===== src/rtl/popcount_neuron_sched.sv =====
// Ternary-neuron scheduler: streams positive then negative 16-bit chunks through one
// external popcount unit, accumulates both counts and thresholds the signed difference.
module popcount_neuron_sched #(
    parameter int unsigned NUM_CHUNKS = 4,
    parameter int unsigned ACC_W      = 8,
    parameter int unsigned THR_W      = 7
) (
    input  logic                      clk,
    input  logic                      rst,
    input  logic                      in_valid,
    output logic                      in_ready,
    input  logic [16*NUM_CHUNKS-1:0]  in_pos,
    input  logic [16*NUM_CHUNKS-1:0]  in_neg,
    input  logic [THR_W-1:0]          in_thr,
    output logic [15:0]               pc_a,
    input  logic [4:0]                pc_count,
    output logic                      out_valid,
    input  logic                      out_ready,
    output logic [ACC_W:0]            out_sum,
    output logic [1:0]                out_act,
    output logic                      busy
);

    localparam int unsigned VEC_W = 16 * NUM_CHUNKS;
    localparam int unsigned IDX_W = (NUM_CHUNKS > 1) ? $clog2(NUM_CHUNKS) : 1;
    localparam int unsigned ADD_W = ((ACC_W > 5) ? ACC_W : 5) + 1;
    localparam int unsigned CMP_W = ((ACC_W > THR_W) ? ACC_W : THR_W) + 2;
    localparam logic [IDX_W-1:0] LAST_IDX = IDX_W'(NUM_CHUNKS - 1);

    typedef enum logic [1:0] {
        S_IDLE = 2'd0,
        S_POS  = 2'd1,
        S_NEG  = 2'd2,
        S_DONE = 2'd3
    } state_t;

    state_t             r_state,     w_state_nxt;
    logic [VEC_W-1:0]   r_pos,       w_pos_nxt;
    logic [VEC_W-1:0]   r_neg,       w_neg_nxt;
    logic [THR_W-1:0]   r_thr,       w_thr_nxt;
    logic [ACC_W-1:0]   r_acc_p,     w_acc_p_nxt;
    logic [ACC_W-1:0]   r_acc_n,     w_acc_n_nxt;
    logic [IDX_W-1:0]   r_idx,       w_idx_nxt;
    logic [15:0]        r_pc_a,      w_pc_a_nxt;
    logic               r_in_ready,  w_in_ready_nxt;
    logic               r_out_valid, w_out_valid_nxt;
    logic [ACC_W:0]     r_out_sum,   w_out_sum_nxt;
    logic [1:0]         r_out_act,   w_out_act_nxt;
    logic               r_busy,      w_busy_nxt;

    logic [15:0]               w_pos_chunk [NUM_CHUNKS];
    logic [15:0]               w_neg_chunk [NUM_CHUNKS];
    logic [IDX_W-1:0]          w_idx_inc;
    logic [ACC_W-1:0]          w_acc_p_add;
    logic [ACC_W-1:0]          w_acc_n_add;
    logic signed [ACC_W:0]     w_diff;
    logic signed [CMP_W-1:0]   w_sum_ext;
    logic signed [CMP_W-1:0]   w_thr_ext;
    logic [1:0]                w_act;

    // Accumulator add that clamps at all-ones instead of wrapping.
    function automatic logic [ACC_W-1:0] sat_add(input logic [ACC_W-1:0] acc,
                                                  input logic [4:0]       inc);
        logic [ADD_W-1:0] s;
        s = ADD_W'(acc) + ADD_W'(inc);
        if (s > ADD_W'({ACC_W{1'b1}})) begin
            return {ACC_W{1'b1}};
        end
        return ACC_W'(s);
    endfunction

    always_comb begin
        for (int k = 0; k < int'(NUM_CHUNKS); k++) begin
            w_pos_chunk[k] = r_pos[16*k +: 16];
            w_neg_chunk[k] = r_neg[16*k +: 16];
        end
    end

    assign w_idx_inc   = IDX_W'(r_idx + 1'b1);
    assign w_acc_p_add = sat_add(r_acc_p, pc_count);
    assign w_acc_n_add = sat_add(r_acc_n, pc_count);

    // Final result uses the last negative chunk's count so it lands the cycle DONE is entered.
    assign w_diff    = $signed((ACC_W+1)'(r_acc_p) - (ACC_W+1)'(w_acc_n_add));
    assign w_sum_ext = {{(CMP_W-ACC_W-1){w_diff[ACC_W]}}, w_diff};
    assign w_thr_ext = {{(CMP_W-THR_W){1'b0}}, r_thr};

    always_comb begin
        w_act = 2'b00;
        if (w_sum_ext >= w_thr_ext) begin
            w_act = 2'b01;
        end else if (w_sum_ext <= -w_thr_ext) begin
            w_act = 2'b11;
        end
    end

    always_comb begin
        w_state_nxt     = r_state;
        w_pos_nxt       = r_pos;
        w_neg_nxt       = r_neg;
        w_thr_nxt       = r_thr;
        w_acc_p_nxt     = r_acc_p;
        w_acc_n_nxt     = r_acc_n;
        w_idx_nxt       = r_idx;
        w_pc_a_nxt      = r_pc_a;
        w_out_valid_nxt = r_out_valid;
        w_out_sum_nxt   = r_out_sum;
        w_out_act_nxt   = r_out_act;

        case (r_state)
            S_IDLE: begin
                w_pc_a_nxt = 16'h0000;
                if (in_valid && r_in_ready) begin
                    w_pos_nxt   = in_pos;
                    w_neg_nxt   = in_neg;
                    w_thr_nxt   = in_thr;
                    w_acc_p_nxt = '0;
                    w_acc_n_nxt = '0;
                    w_idx_nxt   = '0;
                    w_pc_a_nxt  = in_pos[15:0];
                    w_state_nxt = S_POS;
                end
            end
            S_POS: begin
                w_acc_p_nxt = w_acc_p_add;
                if (r_idx == LAST_IDX) begin
                    w_idx_nxt   = '0;
                    w_pc_a_nxt  = w_neg_chunk[0];
                    w_state_nxt = S_NEG;
                end else begin
                    w_idx_nxt  = w_idx_inc;
                    w_pc_a_nxt = w_pos_chunk[w_idx_inc];
                end
            end
            S_NEG: begin
                w_acc_n_nxt = w_acc_n_add;
                if (r_idx == LAST_IDX) begin
                    w_idx_nxt       = '0;
                    w_pc_a_nxt      = 16'h0000;
                    w_out_valid_nxt = 1'b1;
                    w_out_sum_nxt   = w_diff;
                    w_out_act_nxt   = w_act;
                    w_state_nxt     = S_DONE;
                end else begin
                    w_idx_nxt  = w_idx_inc;
                    w_pc_a_nxt = w_neg_chunk[w_idx_inc];
                end
            end
            S_DONE: begin
                if (out_ready) begin
                    w_out_valid_nxt = 1'b0;
                    w_state_nxt     = S_IDLE;
                end
            end
            default: begin
                w_state_nxt = S_IDLE;
            end
        endcase

        w_in_ready_nxt = (w_state_nxt == S_IDLE);
        w_busy_nxt     = (w_state_nxt != S_IDLE);
    end

    always_ff @(posedge clk) begin
        if (rst) begin
            r_state     <= S_IDLE;
            r_pos       <= '0;
            r_neg       <= '0;
            r_thr       <= '0;
            r_acc_p     <= '0;
            r_acc_n     <= '0;
            r_idx       <= '0;
            r_pc_a      <= '0;
            r_in_ready  <= 1'b1;
            r_out_valid <= 1'b0;
            r_out_sum   <= '0;
            r_out_act   <= 2'b00;
            r_busy      <= 1'b0;
        end else begin
            r_state     <= w_state_nxt;
            r_pos       <= w_pos_nxt;
            r_neg       <= w_neg_nxt;
            r_thr       <= w_thr_nxt;
            r_acc_p     <= w_acc_p_nxt;
            r_acc_n     <= w_acc_n_nxt;
            r_idx       <= w_idx_nxt;
            r_pc_a      <= w_pc_a_nxt;
            r_in_ready  <= w_in_ready_nxt;
            r_out_valid <= w_out_valid_nxt;
            r_out_sum   <= w_out_sum_nxt;
            r_out_act   <= w_out_act_nxt;
            r_busy      <= w_busy_nxt;
        end
    end

    assign in_ready  = r_in_ready;
    assign pc_a      = r_pc_a;
    assign out_valid = r_out_valid;
    assign out_sum   = r_out_sum;
    assign out_act   = r_out_act;
    assign busy      = r_busy;

endmodule

===== config.mk =====
export PLATFORM = ihp-sg13g2
export DESIGN_NAME = popcount_neuron_sched
export DESIGN_NICKNAME = d
export VERILOG_FILES = /design/src/rtl/popcount_neuron_sched.sv
export SDC_FILE = /design/constraint.sdc
export NUM_CORES = 1
export LEC_CHECK = 0
export BUFFER_PORTS_ARGS = -buffer_cell sg13g2_buf_2
export CAP_MARGIN = 30
export CELL_PAD_IN_SITES_DETAIL_PLACEMENT = 0
export CELL_PAD_IN_SITES_GLOBAL_PLACEMENT = 1
export CORE_UTILIZATION = 44
export DETAILED_ROUTE_END_ITERATION = 8
export PLACE_DENSITY_LB_ADDON = 0.2
export SLEW_MARGIN = 20
export SYNTH_ARGS = -nofsm -noshare
export SYNTH_HDL_FRONTEND = slang
export SYNTH_SLANG_ARGS = --single-unit

===== constraint.sdc =====
create_clock -name clk -period 2.95 [get_ports clk]
set_input_delay 0.295 -clock clk [delete_from_list [all_inputs] [get_ports clk]]
set_output_delay 0.295 -clock clk [all_outputs]
set_load 0.05 [all_outputs]

======== Word-level counts from Yosys, hierarchy flattened ========
Cells that the tools add are included.
cells by class
  $add $sub $neg .......................... 5
  order comparisons ....................... 5
  equal/unequal tests ..................... 7
  mux-type cells .......................... 32
  bitwise gates (word level) .............. 1
  reduce and logical (&&, ||, !) cells .... 16
operators with widths
  kind                                                            number
  2-to-1 mux 16 bit                                               7
  binary-select mux 16 bit (select 2 bit)                         2
  one-hot mux 16 bit (3 select lines)                             1
  2-to-1 mux 8 bit                                                5
  one-hot mux 8 bit (2 select lines)                              2
  adder 8 x 5 -> 9 bit                                            2
  greater-than comparator 9 x 8 -> 1 bit (second input constant)  2
  2-to-1 mux 2 bit                                                8
  less-or-equal comparator 9 x 10 -> 1 bit                        1
  negator 7 -> 10 bit                                             1
  AND reduction 2 bit                                             5
  nonzero test 2 bit                                              5
  greater-or-equal comparator 9 x 8 -> 1 bit                      1
  subtractor 8 x 8 -> 9 bit                                       1
  one-hot mux 2 bit (4 select lines)                              1
  == test 2 bit (second input constant)                           3
  inequality test 2 bit (second input constant)                   3
  zero test 2 bit                                                 2
  2-to-1 mux 1 bit                                                4
  one-hot mux 2 bit (2 select lines)                              1
  greater-or-equal comparator 3 bit (second input constant)       1
  inverter 2 -> 3 bit                                             1
  AND reduction 3 bit                                             1
  nonzero test 3 bit                                              1
  other kinds (5)                                                 5
storage, ports and cells
  register bits ........................... 185
  input port bits ......................... 144
  output and inout bits ................... 30
  logic and storage cells ................. 79

======== Logic depth before layout (Yosys ltp) ========
  word-level depth ........................ 8
  gate-level depth with buffers ........... 19
  gate-level depth less buffers ........... 14

======== Worst setup path after synthesis ========
OpenSTA, ideal clock, no wires.
  path type ............................... input to register
  start point ............................. input pc_count[0]
  end point ............................... register r_out_act[0], in the netlist out_act[0]
  arrival ................................. 2,480 ps
  required time ........................... 2,814 ps
  setup slack ............................. 334 ps
  stages on the path ...................... 18
  path buffers ............................ 4
  cell sequence ........................... buf_16 a22oi_1 buf_4 o21ai_1 a221oi_1 buf_4 a21o_2 buf_8 a221oi_1 o21ai_1 a22oi_1 nor2_2 mux2_1 nor4_2 xnor2_1 o21ai_1 a221oi_1 a221oi_1
on the way
  cells in the longest elaborated chain, start to end .. 8
  elaborated cells on any way between the ends .. 9
  those cells by class .................... add/sub: 2; order compare: 3; mux: 4
ends and longest elaborated chain
  what                                      line  text
  start: declaration                        16    input logic [4:0] pc_count,
  adder 8 x 5 -> 9 bit (*)                  65    s = ADD_W'(acc) + ADD_W'(inc);
  greater-than comparator 9 x 8 -> 1 bit    66    if (s > ADD_W'({ACC_W{1'b1}})) begin
  2-to-1 mux 1 bit                          66
  2-to-1 mux 8 bit (*)                      69    return ACC_W'(s);
  subtractor 8 x 8 -> 9 bit (*)             84    assign w_diff = $signed((ACC_W+1)'(r_acc_p) - (ACC_W+1)'(w_acc_n_add));
  less-or-equal comparator 9 x 10 -> 1 bit  92    end else if (w_sum_ext <= -w_thr_ext) begin
  2-to-1 mux 2 bit                          92
  2-to-1 mux 2 bit (*)                      90    if (w_sum_ext >= w_thr_ext) begin
  end signal: assignment                    191   r_out_act <= w_out_act_nxt;
  end: declaration                          48    logic [1:0] r_out_act, w_out_act_nxt;
Every way passes the cells marked *; elsewhere a longest branch is shown, timed or not.
A chain may end at the register's enable or synchronous reset.

======== Final worst setup path ========
  start point ............................. register r_acc_n[0]
  end point ............................... register r_out_act[0], in the netlist out_act[0]
on the way
  cells in the longest elaborated chain, start to end .. 8
  elaborated cells on any way between the ends .. 9
  those cells by class .................... add/sub: 2; order compare: 3; mux: 4
ends and longest elaborated chain
  what                                      line  text
  start: declaration                        42    logic [ACC_W-1:0] r_acc_n, w_acc_n_nxt;
  start signal: assignment                  185   r_acc_n <= w_acc_n_nxt;
  adder 8 x 5 -> 9 bit (*)                  65
  greater-than comparator 9 x 8 -> 1 bit    66
  2-to-1 mux 1 bit                          66
  2-to-1 mux 8 bit (*)                      69
  subtractor 8 x 8 -> 9 bit (*)             84
  less-or-equal comparator 9 x 10 -> 1 bit  92
  2-to-1 mux 2 bit                          92
  2-to-1 mux 2 bit (*)                      90
Marks and branches as above.

==> metrics.md <==
| Metric | Value |
|---|---|
| Clk pin slew, worst setup/hold paths | `30 ps` |
| Leading area contributor after synthesis | `dfrbpq_1` |
| Setup ws final | `approximately 120 ps` |
| Unique cell type count in the Yosys netlist | `40` |
| Sequential share of power | `a little over half` |
| Total grt overflow | `0` |
| Pins over their fanout limit | `1` |
| Largest net degree at the start of global routing | `17` |
| Clock tree buffer depth | `3` |
| Peak supply drop | `between 7000 and 8000 uV` |
| Die Area | `55400 um2` |
| Clock Skews | `4.54 ps` |
| Static leakage | `around 1200 nW` |
| Number of diodes | `0` |
| Psw | `0.00119 W` |
| Clock network power share | `38.0%` |
| Cell mode on critical path | `a221oi_1` |
| Post-route setup TNS | `0 ps` |
| Failing checks | `max-fanout violations` |
| Area Overhead vs Synth | `23.3%` |
| Share of post-route cells with drive strength above 1 | `14.8%` |
| First-pass GRT wire length | `between 60 and 70 mm` |
| Final #Nets | `1760` |
| Post-synth top cells | `nand2_1 (321), a21oi_1 (184), dfrbpq_1 (169), buf_1 (88), nor2_1 (85)` |
| Switching Share | `19.0%` |
| Core footprint | `39300 um2` |
| Antenna violations before repair | `0` |
| Ordered list of cells on the worst path | `a22oi_1 > o21ai_1 > a221oi_1 > a21o_2 > a221oi_1 > o21ai_1 > a21o_1 > nand3_1 > a221oi_1 > a21o_1 > o21ai_1 > o21ai_1 > a221oi_1 > a221oi_1` |
| Worst Setup End Kind | `register` |
| Synth Instances | `around 1200` |
| Row count | `52` |
| H-tree level count | `5` |
| Hold crit path type | `in -> reg` |
| IO Pins | `174` |
| Max Cap Viol | `0` |
| CTS root buf | `buf_8` |
| # resized after CTS | `0` |
| Worst-Skew Late Latency | `370 ps` |
| CP bufs+invs | `0` |
| Sequential share of the synthesized area | `46.8%` |
| DR pass1 iterations | `4` |
| Routed vias | `9156` |
| Synth top area cells | `dfrbpq_1 (47%), nand2_1 (13%), a21oi_1 (9.4%), buf_1 (3.6%), nor2_1 (3.5%)` |
| Worst Tran Pin Value | `between 500 and 600 ps` |
| Mapped cell area | `17700 um2` |
| Count of input and output buffers | `173` |
| Gate power share | `9.3%` |
| CTS Buf Count | `49` |
| Hpwl dp | `34.1 mm` |
| Fin crit period | `2830 ps` |
| Max Slew Vio Count | `0` |
| Status | `finished, violations left` |
| Area share of the largest cell type after synthesis | `46.8%` |
| Final Hold Violating Endpoints | `0` |
| Via density | `5.64` |
| Drc violations | `0` |
| Tap cell count | `0` |
| Fin crit share | `95.8%` |
| CP max stage delay | `310 ps` |
| Clk sinks | `169` |
| Normalized max-slew margin | `between 70% and 80%` |
| Worst endpoint required time | `3170 ps` |
| Post-route core utilization | `55.4%` |
| Pre-CTS setup slack | `around 23 ps` |
| Max FO, Critical Path | `7` |
| Placer Congestion | `0.551` |
| Fmax | `354 MHz` |
| GRT Overall Usage | `9.95%` |
| Chip Width | `235 um` |
| Syn_area_per_cell | `roughly 15 um2` |
| CP top delay family | `compound AO/OA/AOI/OAI gates` |
| WP data arrival | `~3100 ps` |
| Die height | `235 um` |
| Total wire length | `41.8 mm` |
| Pint | `0.00509 W` |
| Top-count cell post-synth | `nand2_1` |
| Post-DRT Antenna Nets | `0` |
| CP startpoint kind | `register` |
| Drt initial violations | `between 500 and 600` |
| Vias in the first global route | `~9600` |
| Seq cells post-synth | `between 150 and 200` |
| Final setup vio count | `0` |
| CTS tree | `built` |
| Critical-path top delay cell | `a221oi_1` |
| DR WL/cell | `about 26 um` |
| PD cells | `between 200 and 300 nW/um2` |
| Synth Flop Type | `dfrbpq_1` |
| Worst setup path category | `reg -> reg` |
| Yosys warning count | `1` |
| Initial Utilization | `44.9%` |
power groups by stage:
stage / registers (W) / clock network [W] / logic (W)
global placement: 0.00333 / 0 / 0.000570
finish: 0.00331 / 0.00239 / 0.000584
CTS: 0.00331 / 0.00241 / 0.000580
global route: 0.00332 / 0.00252 / 0.000654
detailed placement: 0.00334 / 0 / 0.000578
floorplan: 0.00333 / 0 / 0.000367
layer usage:
layer,vias up,wire (um),GRT usage (%)
Metal2,4140,22400,24.4
Metal3,114,18800,16.2
Metal5,-,24,0
Metal4,2,543,0
Metal1,4900,-,-
path summary, 6_finish.rpt:
path | start | endpoint | slack (ps) | cells past startpoint
setup / recovery | r_acc_n[0] | out_act[0] | 120 | 14
hold / removal | in_neg[36] | r_neg[36] | 90 | 3
setup reg to reg | r_acc_n[0] | out_act[0] | 120 | 14
hold reg to reg | r_pos[47] | r_pos[47] | 290 | 2
layout make-up:
cell class	count	area [um2]
Fill cell	2283	17500
Tie cell	169	1230
Multi-Input combinational cell	915	8190
Inverter	21	118
Timing Repair Buffer	291	2430
Clock buffer	49	1500
Sequential cell	169	8280
Clock inverter	9	49.0
registers in the layout (all words and copies together) (netlist names), 7 cells and up:
register	count
r_acc_p	8
r_neg	64
out_sum	9
r_acc_n	8
r_thr	7
pc_a	16
r_pos	48
kinds of logic (layout without fill, tap and decap cells):
group / count (synthesis) / after routing / synth area share, %
other cells: 1 / 169 / 0.0410
mux: 5 / 5 / 0.749
xor+xnor: 25 / 25 / 2.05
buf+inv: 132 / 370 / 6.80
compound gates: 329 / 329 / 18.5
flops: 169 / 169 / 46.8
simple gates: 556 / 556 / 25.0
stage by stage:
stage          instance area (um2)  std cells  total power, W  hold WS (ps)
2_1_floorplan                18900       1385         0.00370           276
3_3_place_gp                 20200       1561         0.00390           284
3_5_place_dp                 20200       1561         0.00391           289
4_1_cts                      21800       1619         0.00630          60.7
5_1_grt                      21800       1623         0.00649          65.0
6_report                     21800       1623         0.00629          93.2
worst register-to-register path, stage delays in order, from the launching register on:
cell and delay, ps:
dfrbpq_1 230, a22oi_1 150, o21ai_1 100, a221oi_1 310, a21o_2 240, a221oi_1 110
o21ai_1 240, a21o_1 190, nand3_1 150, a221oi_1 250, a21o_1 160, o21ai_1 90
o21ai_1 150, a221oi_1 140, a221oi_1 150
cell usage in the layout, fill, tap and decap left out, types with 3 or more instances in the layout:
cell type / synthesis / final
buf_2: 0 / 176
nand2b_1: 11 / 11
dfrbpq_1: 169 / 169
nor4_1: 6 / 6
nand3_1: 18 / 18
or2_1: 5 / 5
xor2_1: 5 / 5
nor2b_1: 41 / 41
buf_1: 88 / 115
and3_1: 4 / 4
a22oi_1: 33 / 33
a221oi_1: 36 / 36
nand3b_1: 5 / 5
tiehi: 1 / 169
nor3_1: 29 / 29
inv_1: 19 / 28
a21o_1: 8 / 8
and2_1: 16 / 16
o21ai_1: 67 / 67
nand2_1: 321 / 321
a21oi_1: 184 / 184
buf_8: 9 / 33
xnor2_1: 20 / 20
nor2_2: 3 / 3
nor2_1: 85 / 85
buf_16: 1 / 16
what timing repair did:
action | 4_1_cts | 5_1_grt
hold buffers | 0 | 0
setup buffers | 0 | 4
setup endpoints to repair | 0 | 2
(Power assumes the default switching activity.)
